[src/rtl/div_arbiter_if.sv]
// ----------------------------------------------------------------------------
// div_arbiter_if
//
// Bundle of all handshake/bus signals around div_arbiter: two requester
// channels, the shared-divider channel, the response channel and busy.
//
//   req0_* / req1_*  : valid/ready + dividend/divisor from each requester
//   div_*            : start pulse + operands to the divider, done + results back
//   rsp_*            : valid/ready + id/quot/rem/dbz to the response consumer
//   busy             : arbiter is not idle
//
// Modports:
//   slave  - the arbiter itself
//   master - the environment (requesters, divider datapath, response consumer)
// ----------------------------------------------------------------------------
interface div_arbiter_if #(
    parameter int unsigned WIDTH = 8
);

    logic             req0_valid;
    logic             req0_ready;
    logic [WIDTH-1:0] req0_dividend;
    logic [WIDTH-1:0] req0_divisor;

    logic             req1_valid;
    logic             req1_ready;
    logic [WIDTH-1:0] req1_dividend;
    logic [WIDTH-1:0] req1_divisor;

    logic             div_start;
    logic [WIDTH-1:0] div_dividend;
    logic [WIDTH-1:0] div_divisor;
    logic             div_done;
    logic [WIDTH-1:0] div_quot;
    logic [WIDTH-1:0] div_rem;

    logic             rsp_valid;
    logic             rsp_ready;
    logic             rsp_id;
    logic [WIDTH-1:0] rsp_quot;
    logic [WIDTH-1:0] rsp_rem;
    logic             rsp_dbz;

    logic             busy;

    modport slave (
        input  req0_valid, req0_dividend, req0_divisor,
        output req0_ready,
        input  req1_valid, req1_dividend, req1_divisor,
        output req1_ready,
        output div_start, div_dividend, div_divisor,
        input  div_done, div_quot, div_rem,
        output rsp_valid, rsp_id, rsp_quot, rsp_rem, rsp_dbz,
        input  rsp_ready,
        output busy
    );

    modport master (
        output req0_valid, req0_dividend, req0_divisor,
        input  req0_ready,
        output req1_valid, req1_dividend, req1_divisor,
        input  req1_ready,
        input  div_start, div_dividend, div_divisor,
        output div_done, div_quot, div_rem,
        input  rsp_valid, rsp_id, rsp_quot, rsp_rem, rsp_dbz,
        output rsp_ready,
        input  busy
    );

endinterface

[src/rtl/div_arbiter.sv]
// ----------------------------------------------------------------------------
// div_arbiter
//
// Shares one multi-cycle divider between two requesters. Only one division is
// in flight at a time. Ties between requesters are broken round-robin based
// on which requester was served last (req0 wins the first tie after reset).
//
// Ports:
//   i_clk    - rising-edge clock
//   i_rst_n  - synchronous active-low reset
//   arb_io   - div_arbiter_if.slave: requester, divider and response channels
//
// Optional feature (macro DIV_ARB_DBZ_EN):
//   defined   - a zero divisor is answered locally (quot = all ones,
//               rem = dividend, rsp_dbz = 1) without starting the divider
//   undefined - a zero divisor goes to the divider like any other request and
//               rsp_dbz is tied low
// ----------------------------------------------------------------------------
module div_arbiter #(
    parameter int unsigned WIDTH = 8
) (
    input logic          i_clk,
    input logic          i_rst_n,
    div_arbiter_if.slave arb_io
);

    typedef enum logic [1:0] {
        StIdle,
        StIssue,
        StBusy,
        StResp
    } state_e;

    state_e           state_q, state_d;
    logic             last_q, last_d;          // requester served most recently
    logic             id_q, id_d;
    logic [WIDTH-1:0] dividend_q, dividend_d;
    logic [WIDTH-1:0] divisor_q, divisor_d;
    logic [WIDTH-1:0] quot_q, quot_d;
    logic [WIDTH-1:0] rem_q, rem_d;
`ifdef DIV_ARB_DBZ_EN
    logic             dbz_q, dbz_d;
`endif

    logic             grant_id;
    logic             any_valid;
    logic [WIDTH-1:0] sel_dividend;
    logic [WIDTH-1:0] sel_divisor;

    // ------------------------------------------------------------------------
    // Grant selection: a lone requester wins outright, a tie goes to the
    // requester that was not served last.
    // ------------------------------------------------------------------------
    always_comb begin
        any_valid = arb_io.req0_valid || arb_io.req1_valid;
        if (arb_io.req0_valid && arb_io.req1_valid) begin
            grant_id = !last_q;
        end else begin
            grant_id = !arb_io.req0_valid;
        end
        sel_dividend = grant_id ? arb_io.req1_dividend : arb_io.req0_dividend;
        sel_divisor  = grant_id ? arb_io.req1_divisor  : arb_io.req0_divisor;
    end

    // ------------------------------------------------------------------------
    // Next-state logic
    // ------------------------------------------------------------------------
    always_comb begin
        state_d    = state_q;
        last_d     = last_q;
        id_d       = id_q;
        dividend_d = dividend_q;
        divisor_d  = divisor_q;
        quot_d     = quot_q;
        rem_d      = rem_q;
`ifdef DIV_ARB_DBZ_EN
        dbz_d      = dbz_q;
`endif

        unique case (state_q)
            StIdle: begin
                // Ready is asserted to the granted valid requester, so any
                // valid in idle is a handshake.
                if (any_valid) begin
                    id_d       = grant_id;
                    dividend_d = sel_dividend;
                    divisor_d  = sel_divisor;
`ifdef DIV_ARB_DBZ_EN
                    if (sel_divisor == '0) begin
                        quot_d  = '1;
                        rem_d   = sel_dividend;
                        dbz_d   = 1'b1;
                        state_d = StResp;
                    end else begin
                        dbz_d   = 1'b0;
                        state_d = StIssue;
                    end
`else
                    state_d = StIssue;
`endif
                end
            end

            StIssue: begin
                state_d = StBusy;
            end

            StBusy: begin
                if (arb_io.div_done) begin
                    quot_d  = arb_io.div_quot;
                    rem_d   = arb_io.div_rem;
                    state_d = StResp;
                end
            end

            StResp: begin
                if (arb_io.rsp_ready) begin
                    last_d  = id_q;
                    state_d = StIdle;
                end
            end

            default: begin
                state_d = StIdle;
            end
        endcase
    end

    // ------------------------------------------------------------------------
    // Outputs (all derived from registered state except the ready strobes)
    // ------------------------------------------------------------------------
    always_comb begin
        arb_io.req0_ready = 1'b0;
        arb_io.req1_ready = 1'b0;
        if (state_q == StIdle) begin
            arb_io.req0_ready = arb_io.req0_valid && !grant_id;
            arb_io.req1_ready = arb_io.req1_valid && grant_id;
        end

        arb_io.div_start    = (state_q == StIssue);
        arb_io.div_dividend = dividend_q;
        arb_io.div_divisor  = divisor_q;

        arb_io.rsp_valid = (state_q == StResp);
        arb_io.rsp_id    = id_q;
        arb_io.rsp_quot  = quot_q;
        arb_io.rsp_rem   = rem_q;
`ifdef DIV_ARB_DBZ_EN
        arb_io.rsp_dbz   = dbz_q;
`else
        arb_io.rsp_dbz   = 1'b0;
`endif

        arb_io.busy = (state_q != StIdle);
    end

    // ------------------------------------------------------------------------
    // State registers
    // ------------------------------------------------------------------------
    always_ff @(posedge i_clk) begin
        if (!i_rst_n) begin
            state_q    <= StIdle;
            last_q     <= 1'b1;
            id_q       <= 1'b0;
            dividend_q <= '0;
            divisor_q  <= '0;
            quot_q     <= '0;
            rem_q      <= '0;
`ifdef DIV_ARB_DBZ_EN
            dbz_q      <= 1'b0;
`endif
        end else begin
            state_q    <= state_d;
            last_q     <= last_d;
            id_q       <= id_d;
            dividend_q <= dividend_d;
            divisor_q  <= divisor_d;
            quot_q     <= quot_d;
            rem_q      <= rem_d;
`ifdef DIV_ARB_DBZ_EN
            dbz_q      <= dbz_d;
`endif
        end
    end

endmodule

[src/flat_wrapper.sv]
// flat-port wrapper written by rule: the top's interface ports become plain ports
module div_arbiter_flat 
#(
    parameter int unsigned WIDTH = 8
)
  (i_clk, i_rst_n, arb_io_req0_valid, arb_io_req0_dividend, arb_io_req0_divisor, arb_io_req0_ready, arb_io_req1_valid, arb_io_req1_dividend, arb_io_req1_divisor, arb_io_req1_ready, arb_io_div_start, arb_io_div_dividend, arb_io_div_divisor, arb_io_div_done, arb_io_div_quot, arb_io_div_rem, arb_io_rsp_valid, arb_io_rsp_id, arb_io_rsp_quot, arb_io_rsp_rem, arb_io_rsp_dbz, arb_io_rsp_ready, arb_io_busy);
  div_arbiter_if #(.WIDTH(WIDTH)) arb_io_i ();
  input logic i_clk;
  input logic i_rst_n;
  input wire logic [$bits(arb_io_i.req0_valid)-1:0] arb_io_req0_valid;
  input wire logic [$bits(arb_io_i.req0_dividend)-1:0] arb_io_req0_dividend;
  input wire logic [$bits(arb_io_i.req0_divisor)-1:0] arb_io_req0_divisor;
  output wire logic [$bits(arb_io_i.req0_ready)-1:0] arb_io_req0_ready;
  input wire logic [$bits(arb_io_i.req1_valid)-1:0] arb_io_req1_valid;
  input wire logic [$bits(arb_io_i.req1_dividend)-1:0] arb_io_req1_dividend;
  input wire logic [$bits(arb_io_i.req1_divisor)-1:0] arb_io_req1_divisor;
  output wire logic [$bits(arb_io_i.req1_ready)-1:0] arb_io_req1_ready;
  output wire logic [$bits(arb_io_i.div_start)-1:0] arb_io_div_start;
  output wire logic [$bits(arb_io_i.div_dividend)-1:0] arb_io_div_dividend;
  output wire logic [$bits(arb_io_i.div_divisor)-1:0] arb_io_div_divisor;
  input wire logic [$bits(arb_io_i.div_done)-1:0] arb_io_div_done;
  input wire logic [$bits(arb_io_i.div_quot)-1:0] arb_io_div_quot;
  input wire logic [$bits(arb_io_i.div_rem)-1:0] arb_io_div_rem;
  output wire logic [$bits(arb_io_i.rsp_valid)-1:0] arb_io_rsp_valid;
  output wire logic [$bits(arb_io_i.rsp_id)-1:0] arb_io_rsp_id;
  output wire logic [$bits(arb_io_i.rsp_quot)-1:0] arb_io_rsp_quot;
  output wire logic [$bits(arb_io_i.rsp_rem)-1:0] arb_io_rsp_rem;
  output wire logic [$bits(arb_io_i.rsp_dbz)-1:0] arb_io_rsp_dbz;
  input wire logic [$bits(arb_io_i.rsp_ready)-1:0] arb_io_rsp_ready;
  output wire logic [$bits(arb_io_i.busy)-1:0] arb_io_busy;
  assign arb_io_i.req0_valid = arb_io_req0_valid;
  assign arb_io_i.req0_dividend = arb_io_req0_dividend;
  assign arb_io_i.req0_divisor = arb_io_req0_divisor;
  assign arb_io_req0_ready = arb_io_i.req0_ready;
  assign arb_io_i.req1_valid = arb_io_req1_valid;
  assign arb_io_i.req1_dividend = arb_io_req1_dividend;
  assign arb_io_i.req1_divisor = arb_io_req1_divisor;
  assign arb_io_req1_ready = arb_io_i.req1_ready;
  assign arb_io_div_start = arb_io_i.div_start;
  assign arb_io_div_dividend = arb_io_i.div_dividend;
  assign arb_io_div_divisor = arb_io_i.div_divisor;
  assign arb_io_i.div_done = arb_io_div_done;
  assign arb_io_i.div_quot = arb_io_div_quot;
  assign arb_io_i.div_rem = arb_io_div_rem;
  assign arb_io_rsp_valid = arb_io_i.rsp_valid;
  assign arb_io_rsp_id = arb_io_i.rsp_id;
  assign arb_io_rsp_quot = arb_io_i.rsp_quot;
  assign arb_io_rsp_rem = arb_io_i.rsp_rem;
  assign arb_io_rsp_dbz = arb_io_i.rsp_dbz;
  assign arb_io_i.rsp_ready = arb_io_rsp_ready;
  assign arb_io_busy = arb_io_i.busy;
  div_arbiter #(.WIDTH(WIDTH)) u_core (.i_clk(i_clk), .i_rst_n(i_rst_n), .arb_io(arb_io_i));
endmodule
[config.mk]
export PLATFORM = ihp-sg13g2
export DESIGN_NAME = div_arbiter_flat
export DESIGN_NICKNAME = d
export VERILOG_FILES = /design/src/rtl/div_arbiter_if.sv /design/src/rtl/div_arbiter.sv /design/src/flat_wrapper.sv
export SDC_FILE = /design/constraint.sdc
export NUM_CORES = 1
export LEC_CHECK = 0
export ABC_AREA = 1
export CORE_MARGIN = 22
export CORE_UTILIZATION = 50
export DETAILED_ROUTE_END_ITERATION = 8
export DONT_BUFFER_PORTS = 1
export PLACE_DENSITY = 0.81
export SETUP_SLACK_MARGIN = 0.02
export SLEW_MARGIN = 20
export SYNTH_ARGS = -nofsm -noshare
export SYNTH_HDL_FRONTEND = slang
export SYNTH_SLANG_ARGS = --single-unit
export TNS_END_PERCENT = 20
[constraint.sdc]
create_clock -name i_clk -period 0.8 [get_ports i_clk]
set_input_delay 0.04 -clock i_clk [delete_from_list [all_inputs] [get_ports i_clk]]
set_output_delay 0.04 -clock i_clk [all_outputs]
set_load 0.01 [all_outputs]
[ihp-sg13g2_excerpts/config.mk]
# Excerpt of ihp-sg13g2/config.mk
# The design's config.mk overrides what is set with ?=.
export DONT_USE_CELLS += \
sg13g2_lgcp_1 \
sg13g2_sighold \
sg13g2_slgcp_1 \
sg13g2_dfrbp_2
export IO_PLACER_V ?= Metal2
export IO_PLACER_H ?= Metal3
export CORE_MARGIN ?= 17.5
export PLACE_DENSITY ?= 0.65
export MIN_ROUTING_LAYER    ?= Metal2
export MAX_ROUTING_LAYER    ?= Metal5
[ihp-sg13g2_excerpts/tech.lef]
# Excerpt of ihp-sg13g2/lef/sg13g2_tech.lef
LAYER Metal1
  TYPE ROUTING ;
  DIRECTION HORIZONTAL ;
  PITCH 0.42 ;
  WIDTH 0.16 ;
END Metal1
LAYER Metal2
  TYPE ROUTING ;
  DIRECTION VERTICAL ;
  PITCH 0.48 ;
  WIDTH 0.20 ;
END Metal2
LAYER Metal3
  TYPE ROUTING ;
  DIRECTION HORIZONTAL ;
  PITCH 0.42 ;
  WIDTH 0.20 ;
END Metal3
LAYER Metal4
  TYPE ROUTING ;
  DIRECTION VERTICAL ;
  PITCH 0.48 ;
  WIDTH 0.20 ;
END Metal4
LAYER Metal5
  TYPE ROUTING ;
  DIRECTION HORIZONTAL ;
  PITCH 0.42 ;
  WIDTH 0.20 ;
END Metal5
# Excerpt of ihp-sg13g2/lef/sg13g2_stdcell.lef
SITE CoreSite
  CLASS CORE ;
  SIZE 0.48 BY 3.78 ;
END CoreSite
[ihp-sg13g2_excerpts/setRC.tcl]
# Excerpt of ihp-sg13g2/setRC.tcl
# Resistance in kohm and capacitance in pF, per um of wire. Final timing uses extracted values instead.
set_layer_rc -layer Metal2 -resistance 2.53519E-03 -capacitance 1.69121E-04
set_layer_rc -layer Metal3 -resistance 1.54329E-03 -capacitance 1.82832E-04
set_layer_rc -layer Metal4 -resistance 6.31424E-04 -capacitance 1.66454E-04
set_layer_rc -layer Metal5 -resistance 6.84051E-04 -capacitance 8.57431E-05
set_wire_rc -signal -resistance 2.07259E-03 -capacitance 1.73072E-04
set_wire_rc -clock -resistance 2.48603E-03 -capacitance 1.44812E-04
[ihp-sg13g2_excerpts/cells.lib]
/* Parts of the Liberty data used for synthesis and timing (excerpt, values as in the source). It
   holds, for a selection of cell families, the type with the most total area after synthesis (run
   1). Some cells of the worst setup path after synthesis (run 1) are included. Some of that path's
   arcs have their delay table, in full. Other cells, attributes and tables are omitted. */
/* ihp-sg13g2/lib/sg13g2_stdcell_typ_1p20V_25C.lib */
library (sg13g2_stdcell_typ_1p20V_25C) {
  delay_model : table_lookup;
  capacitive_load_unit (1,pf);
  leakage_power_unit : "1pW";
  time_unit : "1ns";
  voltage_unit : "1V";
  nom_temperature : 25;
  nom_voltage : 1.2;
  operating_conditions (sg13g2_stdcell_typ_1p20V_25C) {
    process : 1;
    temperature : 25;
    voltage : 1.2;
  }
  lu_table_template (TIMING_DELAY_7x7ds1) {
    variable_1 : input_net_transition;
    variable_2 : total_output_net_capacitance;
  }
  cell (sg13g2_a21oi_2) {
    area : 14.5152;
    cell_leakage_power : 228.946;
    pin (Y) {
      direction : "output";
      function : "!((A1*A2)+B1)";
    }
    pin (A1) {
      direction : "input";
      capacitance : 0.00581304;
    }
    pin (A2) {
      direction : "input";
      capacitance : 0.00608028;
    }
    pin (B1) {
      direction : "input";
      capacitance : 0.00564011;
    }
  }
  cell (sg13g2_dfrbpq_1) {
    area : 48.9888;
    cell_leakage_power : 510.516;
    pin (Q) {
      direction : "output";
      function : "IQ";
      timing () {
        related_pin : "CLK";
        timing_sense : non_unate;
        timing_type : rising_edge;
        cell_fall (TIMING_DELAY_7x7ds1) {
          index_1 ("0.0186, 0.0966, 0.174, 0.3294, 0.6408, 1.263, 2.5074");
          index_2 ("0.001, 0.0234, 0.039, 0.0648, 0.108, 0.18, 0.3");
          values ( \
            "0.154285, 0.209118, 0.243731, 0.300859, 0.396453, 0.555453, 0.820278", \
            "0.191894, 0.246853, 0.281603, 0.338701, 0.434144, 0.593605, 0.857955", \
            "0.217177, 0.272107, 0.306819, 0.363899, 0.459339, 0.618299, 0.883161", \
            "0.253708, 0.308658, 0.343414, 0.400468, 0.495945, 0.654813, 0.919667", \
            "0.304544, 0.359502, 0.394272, 0.451322, 0.546755, 0.705678, 0.97054", \
            "0.373717, 0.428682, 0.463415, 0.520528, 0.615938, 0.774976, 1.03977", \
            "0.460282, 0.51517, 0.549932, 0.607023, 0.702482, 0.861511, 1.12629" \
          );
        }
      }
    }
    pin (CLK) {
      direction : "input";
      capacitance : 0.00276968;
    }
    pin (D) {
      direction : "input";
      capacitance : 0.00141962;
    }
    pin (RESET_B) {
      direction : "input";
      capacitance : 0.00508666;
    }
    ff (IQ,IQN) {
      clear : "RESET_B'";
      clocked_on : "CLK";
      next_state : "D";
    }
  }
  cell (sg13g2_inv_4) {
    area : 10.8864;
    pin (Y) {
      direction : "output";
      function : "!(A)";
      timing () {
        related_pin : "A";
        timing_sense : negative_unate;
        timing_type : combinational;
        cell_rise (TIMING_DELAY_7x7ds1) {
          index_1 ("0.0186, 0.0966, 0.174, 0.3294, 0.6408, 1.263, 2.5074");
          index_2 ("0.001, 0.0936, 0.156, 0.2592, 0.432, 0.72, 1.2");
          values ( \
            "0.01671, 0.0844096, 0.127816, 0.19952, 0.319393, 0.519524, 0.852236", \
            "0.031066, 0.126824, 0.17191, 0.243966, 0.363921, 0.563875, 0.897199", \
            "0.0379709, 0.16034, 0.210845, 0.285806, 0.406411, 0.6062, 0.939507", \
            "0.0459545, 0.212193, 0.275806, 0.363018, 0.491678, 0.694287, 1.02737", \
            "0.0547583, 0.287164, 0.373185, 0.487323, 0.642389, 0.864387, 1.20605", \
            "0.0626853, 0.384039, 0.507319, 0.662527, 0.868879, 1.14411, 1.53181", \
            "0.0663318, 0.503964, 0.678712, 0.903827, 1.19042, 1.56368, 2.05668" \
          );
        }
      }
    }
    pin (A) {
      direction : "input";
      capacitance : 0.0112211;
    }
  }
  cell (sg13g2_nand2_1) {
    area : 7.2576;
    cell_leakage_power : 81.2456;
    pin (Y) {
      direction : "output";
      function : "!(A*B)";
    }
    pin (A) {
      direction : "input";
      capacitance : 0.00288593;
    }
    pin (B) {
      direction : "input";
      capacitance : 0.00297812;
    }
  }
  cell (sg13g2_nor2_1) {
    area : 7.2576;
    cell_leakage_power : 82.9235;
    pin (Y) {
      direction : "output";
      function : "!(A+B)";
    }
    pin (A) {
      direction : "input";
      capacitance : 0.00304068;
    }
    pin (B) {
      direction : "input";
      capacitance : 0.00291906;
    }
  }
}
# Yosys cells after proc, flatten, opt, wreduce, memory -nomap -nowiden
# Cells that the tools add are included.
word_totals:
  regBits: 36
  word_cells: 35
  in_bits: 54
  output_inout_bits: 39
op_classes:
  n_reduce_logical: 13
  eq_ne: 6
  n_mux: 9
ops:
  columns: ["operator", "n"]
  rows:
  - ["$mux W8", 2]
  - ["$pmux W2 S4", 1]
  - ["$mux W2", 3]
  - ["$reduce_and A2 Y1", 3]
  - ["$eq A2 B2 Y1 const B", 2]
  - ["$ne A2 B1 Y1 const B", 2]
  - ["$logic_and A1 B1 Y1", 3]
  - ["$logic_not A1 Y1", 3]
  - ["$mux W1", 3]
  - ["$reduce_and A3 Y1", 1]
  - ["$eq A2 B1 Y1 const B", 1]
  - ["$logic_not A2 Y1", 1]
  - ["$ne A2 B2 Y1 const B", 1]
  - ["$reduce_bool A2 Y1", 1]
  - ["$logic_or A1 B1 Y1", 1]

# Longest topological paths before layout
# Gate-level depths: netlist (run 1).
depth:
  ltp_word: 5
  ltp_mapped: 8
  mapped_depth_nobuf: 7

# Worst setup path before layout (run 1)
# Ideal clock, no wire load.
synth_path:
  path_type: "register to register"
  startpoint: "register u_core.state_q[1]"
  endpoint: "register u_core.dividend_q[0], in the netlist u_core.arb_io.div_dividend[0]"
  path_stages_with_launch: 8
  setup_ps: 118
  path_buffers: 1
  setup_slack_ps: -17
  t_arrival_ps: 699
  t_required_ps: 682
  period_less_slack_ps: 817
  path_cell_list: "dfrbpq_1 -> nor2_2 -> nand2_2 -> inv_4 -> buf_16 -> nand2_2 -> nor2b_2 -> nor2b_1"
synth_between:
  elab_chain_cells: 2
synth_lines:
  columns: ["item", "line", "source"]
  rows:
  - ["start, declared", "div_arbiter.sv:34", "state_e state_q, state_d;"]
  - ["start signal, assigned", "div_arbiter.sv:162", "state_q <= StIdle;"]
  - ["start signal, assigned", "div_arbiter.sv:173", "state_q <= state_d;"]
  - ["$logic_not A2 Y1", "div_arbiter.sv:80", "unique case (state_q)"]
  - ["$reduce_and A2 Y1 (no source line)", null, null]
  - ["end signal, assigned", "div_arbiter.sv:176", "dividend_q <= dividend_d;"]
  - ["end, declared", "div_arbiter.sv:37", "logic [WIDTH-1:0] dividend_q, dividend_d;"]
# No other way between the ends.
# A chain may end at the register's enable or synchronous reset.

# Final worst setup path (run 1)
layout_path:
  startpoint: "register u_core.state_q[1]"
  endpoint: "register u_core.rem_q[7], in the netlist u_core.arb_io.rsp_rem[7]"
layout_between:
  elab_chain_cells: 2
layout_lines:
  columns: ["item", "line", "source"]
  rows:
  - ["$eq A2 B2 Y1", "div_arbiter.sv:80", null]
  - ["$reduce_and A2 Y1 (no source line)", null, null]
  - ["end signal, assigned", "div_arbiter.sv:179", "rem_q <= rem_d;"]
  - ["end, declared", "div_arbiter.sv:40", "logic [WIDTH-1:0] rem_q, rem_d;"]
# No other way between the ends.

# Use of the excerpt's cells after synthesis (run 1)
synth_cell_usage:
  columns: ["cell_type", "n", "area_um2"]
  rows:
  - ["dfrbpq_1", 36, 1763.6]
  - ["nand2_1", 42, 304.8]
  - ["nor2_1", 38, 275.8]
  - ["a21oi_2", 10, 145.2]
  - ["inv_4", 2, 21.8]
  - ["other types (16)", 114, 1066.9]
  - ["total", 242, 3578.0]

# Cell delays on the worst setup path before layout (run 1)
# Ideal clock, no wire load.
synth_path_start:
  path_type: "register to register"
  launch_clock_arrival_ns: 0.0000
synth_path_arcs:
  columns: ["cell_type", "arc", "edge_in_out", "input_slew_ns", "fanout", "load_pF", "cell_delay_ns"]
  rows:
  - ["dfrbpq_1", "CLK to Q", "rise to fall", 0.0000, 5, 0.0176, 0.1859]
  - ["nor2_2", "A to Y", "fall to rise", 0.0620, 3, 0.0119, 0.0868]
  - ["nand2_2", "B to Y", "rise to fall", 0.0727, 9, 0.0407, 0.1444]
  - ["inv_4", "A to Y", "fall to rise", 0.1314, 8, 0.0390, 0.0784]
  - ["buf_16", "A to X", "rise to rise", 0.0648, 10, 0.0566, 0.0894]
  - ["nand2_2", "B to Y", "rise to fall", 0.0299, 1, 0.0055, 0.0470]
  - ["nor2b_2", "A to Y", "fall to rise", 0.0331, 1, 0.0030, 0.0406]
  - ["nor2b_1", "A to Y", "rise to fall", 0.0334, 1, 0.0014, 0.0270]
synth_path_end:
  t_arrival_ns: 0.6995
  t_required_ns: 0.6824
  setup_slack_ns: -0.0171

==> results of run 1 <==
-- layout make-up --
cell class / count / area [um2] / share of cell area [%]
Tie cell: 37 / 268.5 / 5.366
Clock buffer: 9 / 130.6 / 2.611
Inverter: 28 / 176.0 / 3.517
Clock inverter: 4 / 21.77 / 0.4351
Multi-Input combinational cell: 166 / 1597 / 31.91
Sequential cell: 36 / 1767 / 35.32
Timing Repair Buffer: 69 / 1043 / 20.85
-- cell families (layout without fill, tap and decap cells) --
logic type / Yosys count / after routing / synth area share, %
AND/OR/NAND/NOR: 145 / 145 / 34.53
buffers and inverters: 38 / 110 / 8.925
flip-flops: 36 / 36 / 49.29
AO/OA/AOI/OAI: 21 / 21 / 6.846
other: 2 / 37 / 0.4057
-- worst max-delay path: stages, from the launching register on --
cell	delay (ns)
sg13g2_dfrbpq_2	0.20
sg13g2_inv_1	0.04
sg13g2_nor2_2	0.07
sg13g2_nand2_2	0.12
sg13g2_buf_8	0.12
sg13g2_nor2_1	0.12
sg13g2_nor3_2	0.06
-- metal layers --
| layer | GRT usage (%) | up-vias | part of all wire (%) |
|---|---|---|---|
| Metal5 | 0 | - | 0 |
| Metal4 | 0 | 0 | 1.4 |
| Metal3 | 10.43 | 29 | 44 |
| Metal2 | 19.08 | 776 | 55 |
| Metal1 | - | 938 | - |
-- placed cells by master, fill, tap and decap left out, types with 2 or more instances in the layout --
master and count:
sg13g2_tiehi 36, sg13g2_nor2_1 34, sg13g2_dfrbpq_1 34, sg13g2_nand2_1 32, sg13g2_dlygate4sd3_1 32, sg13g2_inv_1 27
sg13g2_nand2_2 22, sg13g2_nor2b_1 19, sg13g2_buf_1 16, sg13g2_nor2b_2 13, sg13g2_nor3_1 11, sg13g2_buf_4 11
sg13g2_a21oi_2 10, sg13g2_a21oi_1 9, sg13g2_buf_8 9, sg13g2_nor3_2 8, sg13g2_buf_2 8, sg13g2_nor2_2 6
sg13g2_inv_2 3, sg13g2_o21ai_1 2, sg13g2_buf_16 2, sg13g2_dfrbpq_2 2
-- cells in the mapped netlist --
library cell,instances
sg13g2_a21oi_1,9
sg13g2_a21oi_2,10
sg13g2_buf_1,3
sg13g2_buf_16,1
sg13g2_buf_2,3
sg13g2_buf_4,1
sg13g2_buf_8,2
sg13g2_dfrbpq_1,36
sg13g2_inv_1,26
sg13g2_inv_4,2
sg13g2_nand2_1,42
sg13g2_nand2_2,12
sg13g2_nor2_1,38
sg13g2_nor2_2,2
sg13g2_nor2b_1,23
sg13g2_nor2b_2,9
sg13g2_nor3_1,18
sg13g2_nor3_2,1
sg13g2_o21ai_1,2
sg13g2_tiehi,1
sg13g2_tielo,1
-- what timing repair did --
item | 4_1_cts | 5_1_grt
hold buffers | 32 | 0
hold endpoints to repair | 31 | 0
setup buffers | 9 | 1
resized for setup | 28 | 19
setup endpoints to repair | 36 | 39
pin swaps | 5 | 8
-- registers in the layout, indices dropped and copies added (netlist names) --
name	count
u_core.last_q	1
u_core.arb_io.rsp_id	1
u_core.arb_io.rsp_rem	8
u_core.arb_io.div_dividend	8
u_core.state_q	2
u_core.arb_io.rsp_quot	8
u_core.arb_io.div_divisor	8
-- final timing paths --
path / slack, ns / to / start / cells after the start
min reg2reg: 0.34 / u_core.arb_io.rsp_quot[7] / u_core.arb_io.rsp_quot[7] / 2
min: 0.01 / u_core.arb_io.div_divisor[6] / arb_io_req0_divisor[6] / 3
max reg2reg: -0.05 / u_core.arb_io.rsp_rem[7] / u_core.state_q[1] / 6
max: -0.05 / u_core.arb_io.rsp_rem[7] / u_core.state_q[1] / 6
-- power groups by stage --
stage | registers, mW | logic (mW) | clock network, mW
floorplan | 2.77 | 0.475 | 0
global placement | 2.82 | 0.581 | 0
detailed placement | 2.82 | 0.597 | 0
CTS | 2.79 | 0.819 | 0.871
global route | 2.80 | 0.956 | 0.938
finish | 2.78 | 0.881 | 0.859
==> impl_metrics.prom, run 1 <==
# TYPE chip_impl_metric gauge
chip_impl_metric{name="fill_cells",unit=""} 294
chip_impl_metric{name="max_fanout_violation_count",unit=""} 0
chip_impl_metric{name="hold_viol",unit=""} 0
chip_impl_info{name="unrepaired_setup_endpoints_after_global_routing",value="true"} 1
chip_impl_metric{name="routabilityCongestion",unit=""} 0.5488
chip_impl_metric{name="comb_power_share",unit="%"} 19.5
chip_impl_metric{name="max-cap-violations",unit=""} 0
chip_impl_metric{name="cts-htree-levels",unit=""} 3
chip_impl_metric{name="switching_portion_of_total_power",unit="%"} 21.12
chip_impl_metric{name="gr-usage-all-layers",unit="%"} 7.098
chip_impl_metric{name="dpl_worst_slack",unit="ns"} -0.01041
chip_impl_metric{name="power.switching",unit="uW"} 955.1
chip_impl_metric{name="metal3RoutedLength",unit="um"} 3767
chip_impl_metric{name="metal4WireLength",unit="um"} 120
chip_impl_metric{name="min_period",unit="ns"} 0.8542
chip_impl_metric{name="relative_contribution_of_the_clock_network_to_total_power",unit="%"} 19.0
chip_impl_info{name="violated_checks",value="setup timing"} 1
chip_impl_metric{name="worst_setup_hold_path_clk_slew",unit="ns"} 0.04
chip_impl_metric{name="fin_tns_setup",unit="ns"} -0.5698
chip_impl_metric{name="buffer_ports.inserted",unit=""} 0
chip_impl_metric{name="grt_pass1_vias",unit=""} 1797
chip_impl_metric{name="taps",unit=""} 0
chip_impl_metric{name="power_density",unit="mW/mm2"} 903.8
chip_impl_metric{name="total_leakage_power",unit="nW"} 172.9
chip_impl_info{name="critical_path.startpoint_type",value="flop"} 1
chip_impl_metric{name="fin_skew",unit="ns"} 0.003389
chip_impl_metric{name="design.core.area",unit="mm2"} 0.007025
chip_impl_info{name="type_of_the_setup_path_with_the_least_slack",value="reg -> reg"} 1
chip_impl_info{name="end_kind",value="flop"} 1
chip_impl_metric{name="cts_made_buffers",unit=""} 9
chip_impl_metric{name="finalHoldWorstSlack",unit="ns"} 0.01070
chip_impl_metric{name="fp-row-count",unit=""} 22
chip_impl_info{name="ctsRootBufferMaster",value="sg13g2_buf_4"} 1
chip_impl_metric{name="cts-root-to-sink-buffers",unit=""} 2
chip_impl_metric{name="dp_hpwl",unit="um"} 6395
chip_impl_metric{name="path_max_fanout",unit=""} 5
chip_impl_metric{name="post-synth-top-area-fraction",unit="%"} 49.29
chip_impl_metric{name="final_util",unit="%"} 71.23
chip_impl_metric{name="clock.fmax",unit="GHz"} 1.171
chip_impl_metric{name="fp.dieW",unit="um"} 128.6
chip_impl_metric{name="ios",unit=""} 93
chip_impl_info{name="yosysTopAreaCell",value="sg13g2_dfrbpq_1"} 1
chip_impl_metric{name="grt_start_max_net_pins",unit=""} 9
chip_impl_metric{name="final_global_route_overflow_total",unit=""} 0
chip_impl_metric{name="drt_pre_antenna_iters",unit=""} 4
chip_impl_metric{name="finalNetCount",unit=""} 401
chip_impl_metric{name="critical_path_arrival",unit="ns"} 0.95
chip_impl_metric{name="finalNonFillerCells",unit=""} 349
chip_impl_info{name="dominant_cells_by_area_after_synthesis",value="sg13g2_dfrbpq_1, sg13g2_nand2_1, sg13g2_nor2_1"} 1
chip_impl_metric{name="post-route-worst-setup-slack",unit="ns"} -0.05420
chip_impl_info{name="clock_tree_from_tritoncts",value="done"} 1
chip_impl_metric{name="distinct_cell_type_count_of_the_synthesized_netlist",unit=""} 21
chip_impl_metric{name="drc",unit=""} 0
chip_impl_metric{name="place_area",unit="mm2"} 0.003983
chip_impl_metric{name="dp.cells",unit=""} 295
chip_impl_metric{name="irDropWorstVdd",unit="mV"} 7.102
chip_impl_metric{name="avg_synthesized_cell_area",unit="um2"} 14.79
chip_impl_metric{name="vias_per_cell",unit=""} 4.994
chip_impl_metric{name="first_pass_grt_wire_length",unit="um"} 12380
chip_impl_metric{name="finalCritPeriodShare",unit="%"} 106.8
chip_impl_metric{name="initialDrtViolationCount",unit=""} 84
chip_impl_metric{name="required",unit="ns"} 0.90
chip_impl_metric{name="detail_route.wirelength",unit="um"} 8584
chip_impl_metric{name="design.die.area",unit="mm2"} 0.01654
chip_impl_metric{name="diodes",unit=""} 0
chip_impl_metric{name="antenna_violations_before_repair",unit=""} 0
chip_impl_metric{name="die_h",unit="um"} 128.6
chip_impl_metric{name="tightestPinTransition",unit="ns"} 0.2090
chip_impl_metric{name="fin_area",unit="mm2"} 0.005004
chip_impl_metric{name="synth_seq_cells",unit=""} 36
chip_impl_metric{name="power_report.internal_total",unit="mW"} 3.568
chip_impl_metric{name="drive_above_1_share",unit="%"} 27.51
chip_impl_metric{name="share_of_synthesized_area_occupied_by_flip_flops_and_latches",unit="%"} 49.29
chip_impl_metric{name="detail-route-antenna-nets",unit=""} 0
chip_impl_metric{name="floorplan.initialDensity",unit="%"} 50.93
chip_impl_metric{name="area.growth.synth_to_final",unit="%"} 39.86
chip_impl_metric{name="cts_num_sinks",unit=""} 36
chip_impl_metric{name="clock_latency",unit="ns"} 0.22
chip_impl_metric{name="timing.final.max_slew_violations",unit=""} 0
chip_impl_metric{name="metal2Wirelength",unit="um"} 4697
chip_impl_metric{name="synthesis.yosys.warnings",unit=""} 1
chip_impl_metric{name="maxSlewHeadroom",unit="%"} 91.67
chip_impl_info{name="outcome",value="complete, but fails checks"} 1
chip_impl_metric{name="via_count",unit=""} 1743
chip_impl_metric{name="report.final.setup_viol",unit=""} 31
chip_impl_metric{name="detail_route.wl_per_cell",unit="um"} 24.60
chip_impl_metric{name="synthesis.instances",unit=""} 242
chip_impl_metric{name="seq_power_share",unit="%"} 61.5
chip_impl_info{name="holdCritPathClass",value="in -> reg"} 1
chip_impl_metric{name="syn-cell-area",unit="mm2"} 0.003578
chip_impl_metric{name="p_total",unit="mW"} 4.523
Note: power is estimated with default switching activity, not from simulation.
==> run 2: changes to the inputs <==
CTS_BUF_LIST = sg13g2_buf_16   (was unset)
SLEW_MARGIN = unset   (was 20)
==> run 2 against run 1 <==
The flow still finishes with violations (setup timing). Hold slack got worse by 0.0022 ns. Critical path type unchanged. Count of clock-buffer cells in the layout did not move. Maximum frequency is 6.7% higher. Register-to-register slack improved by 0.05 ns. Total power is 27% higher. Routed wire length is 8.8% lower. Non-clock buffer count shrank 35. First-iteration DRC count unchanged. Clock skew fell by 0.00068 ns. Largest power group unchanged. Sequential share of layout area up 3.0 points. Utilization is 5.5 points lower.
==> impl_metrics.prom, run 2 (synthesized netlist as in run 1, its figures left out) <==
# TYPE chip_impl_metric gauge
chip_impl_info{name="outcome",value="complete, but fails checks"} 1
chip_impl_info{name="violated_checks",value="setup timing"} 1
chip_impl_metric{name="dp.cells",unit=""} 295
chip_impl_info{name="ctsRootBufferMaster",value="sg13g2_buf_16"} 1
chip_impl_metric{name="routabilityCongestion",unit=""} 0.5488
chip_impl_metric{name="antenna_violations_before_repair",unit=""} 0
chip_impl_metric{name="dpl_worst_slack",unit="ns"} -0.01041
chip_impl_metric{name="power_density",unit="mW/mm2"} 1242
chip_impl_metric{name="min_period",unit="ns"} 0.8006
chip_impl_metric{name="irDropWorstVdd",unit="mV"} 8.136
chip_impl_metric{name="fin_skew",unit="ns"} 0.002710
chip_impl_metric{name="first_pass_grt_wire_length",unit="um"} 11420
chip_impl_metric{name="report.final.setup_viol",unit=""} 1
chip_impl_info{name="worst_path_slowest_cell",value="sg13g2_dfrbpq_2"} 1
chip_impl_metric{name="tightestPinTransition",unit="ns"} 0.2039
chip_impl_info{name="end_kind",value="flop"} 1
chip_impl_metric{name="buffer_ports.inserted",unit=""} 0
chip_impl_metric{name="cts-root-to-sink-buffers",unit=""} 2
chip_impl_metric{name="clock_latency",unit="ns"} 0.16
chip_impl_metric{name="ios",unit=""} 93
chip_impl_info{name="path_cells",value="inv_2 -> nor2_2 -> nand2_2 -> inv_4 -> buf_8 -> nor2_1 -> nor3_1"} 1
chip_impl_metric{name="dp_hpwl",unit="um"} 6395
chip_impl_info{name="unrepaired_setup_endpoints_after_global_routing",value="true"} 1
chip_impl_metric{name="hold_viol",unit=""} 0
chip_impl_metric{name="total_leakage_power",unit="nW"} 186.5
chip_impl_metric{name="grt_start_max_net_pins",unit=""} 9
chip_impl_metric{name="design.die.area",unit="mm2"} 0.01654
chip_impl_metric{name="max_fanout_violation_count",unit=""} 0
chip_impl_metric{name="timing.final.max_slew_violations",unit=""} 0
chip_impl_metric{name="maxSlewHeadroom",unit="%"} 91.87
chip_impl_metric{name="detail-route-antenna-nets",unit=""} 0
chip_impl_info{name="clock_tree_from_tritoncts",value="done"} 1
chip_impl_metric{name="area.growth.synth_to_final",unit="%"} 29.01
chip_impl_metric{name="holdBufCountCts",unit=""} 0
chip_impl_metric{name="worst_setup_hold_path_clk_slew",unit="ns"} 0.02
chip_impl_info{name="layout_commonest_cell",value="sg13g2_nand2_1"} 1
chip_impl_info{name="most-common-layout-cells",value="sg13g2_nand2_1, sg13g2_tiehi, sg13g2_dfrbpq_1"} 1
chip_impl_metric{name="finalNetCount",unit=""} 366
chip_impl_metric{name="taps",unit=""} 0
chip_impl_metric{name="cts_made_buffers",unit=""} 9
chip_impl_metric{name="vias_per_cell",unit=""} 4.889
chip_impl_metric{name="crit_path_max_incr_delay",unit="ns"} 0.20
chip_impl_metric{name="clock.fmax",unit="GHz"} 1.249
chip_impl_metric{name="path_max_fanout",unit=""} 8
chip_impl_metric{name="required",unit="ns"} 0.82
chip_impl_metric{name="max-cap-violations",unit=""} 0
chip_impl_metric{name="via_count",unit=""} 1535
chip_impl_metric{name="detail_route.wl_per_cell",unit="um"} 24.93
chip_impl_metric{name="cts-htree-levels",unit=""} 3
chip_impl_metric{name="drt_pre_antenna_iters",unit=""} 4
chip_impl_metric{name="gr-usage-all-layers",unit="%"} 6.491
chip_impl_metric{name="fp.dieW",unit="um"} 128.6
chip_impl_metric{name="post-route-worst-setup-slack",unit="ns"} -0.0006037
chip_impl_metric{name="detail_route.wirelength",unit="um"} 7829
chip_impl_metric{name="fp-row-count",unit=""} 22
chip_impl_metric{name="final_global_route_overflow_total",unit=""} 0
chip_impl_metric{name="drc",unit=""} 0
chip_impl_metric{name="initialDrtViolationCount",unit=""} 84
chip_impl_info{name="type_of_the_setup_path_with_the_least_slack",value="reg -> reg"} 1
chip_impl_metric{name="die_h",unit="um"} 128.6
chip_impl_metric{name="floorplan.initialDensity",unit="%"} 50.93
chip_impl_metric{name="finalNonFillerCells",unit=""} 314
chip_impl_metric{name="cts_num_sinks",unit=""} 36
chip_impl_metric{name="critical_path_arrival",unit="ns"} 0.82
chip_impl_metric{name="grt_pass1_vias",unit=""} 1693
chip_impl_metric{name="diodes",unit=""} 0
chip_impl_metric{name="drive_above_1_share",unit="%"} 28.03
chip_impl_info{name="critical_path.startpoint_type",value="flop"} 1
chip_impl_metric{name="design.core.area",unit="mm2"} 0.007025
chip_impl_info{name="holdCritPathClass",value="in -> reg"} 1
chip_impl_metric{name="finalCritPeriodShare",unit="%"} 100.1
-- run 2: repair_timing --
item,in CTS,in global routing
resized for setup,21,13
setup buffers,5,1
pin swaps,7,4
setup endpoints to repair,32,37
-- run 2: power breakdown --
part | internal [mW] | switching [mW]
logic | 0.319 | 0.359
registers | 2.67 | 0.123
clock network | 1.65 | 0.611
total | 4.64 | 1.09
-- run 2: path summary, 6_finish.rpt --
check / start / to / slack [ns] / depth (start not counted)
worst min register to register: u_core.arb_io.rsp_rem[7] / u_core.arb_io.rsp_rem[7] / 0.34 / 2
worst min-delay path: arb_io_div_rem[4] / u_core.arb_io.rsp_rem[4] / 0.008 / 2
worst max register to register: u_core.state_q[1] / u_core.arb_io.rsp_quot[4] / -0.0006 / 7
worst max-delay path: u_core.state_q[1] / u_core.arb_io.rsp_quot[4] / -0.0006 / 7
-- run 2: cell type report --
class,count,area [um2]
clock buffers,9,408.2
clock inverters,4,21.77
fillers,342,2410
inverters,28,168.7
multi-input cells,166,1577
flip-flops and latches,36,1767
tie cells,37,268.5
repair buffers,34,404.6
-- run 2: critical path, delay by kind of cell (launching register included) --
kind / cells / cell delay [ns]
buffers and inverters: 3 / 0.16
and+or+nand+nor: 4 / 0.30
DFF: 1 / 0.20
-- run 2: layer usage --
layer	part of all wire [%]	wire, um	GRT usage (%)	up-vias
Metal1	-	-	-	868
Metal3	46	3564	10.10	2
Metal2	54	4246	16.70	665
Metal4	0.23	18	0	0
Metal5	0	0	0	-
-- run 2: metrics by stage --
step | TNS, ns | area [um2] | util, % | power (mW) | hold WS [ns]
2_1_floorplan | 0 | 3836 | - | 3.248 | 0.1630
3_3_place_gp | 0 | 3983 | 56.69 | 3.397 | 0.1674
3_5_place_dp | -0.02499 | 3983 | 56.69 | 3.419 | 0.1700
4_1_cts | 0 | 4541 | 64.64 | 5.735 | 0.0003875
5_1_grt | -1.160 | 4616 | 65.70 | 5.922 | -0.003290
6_report | -0.0006037 | 4616 | 65.70 | 5.731 | 0.008466
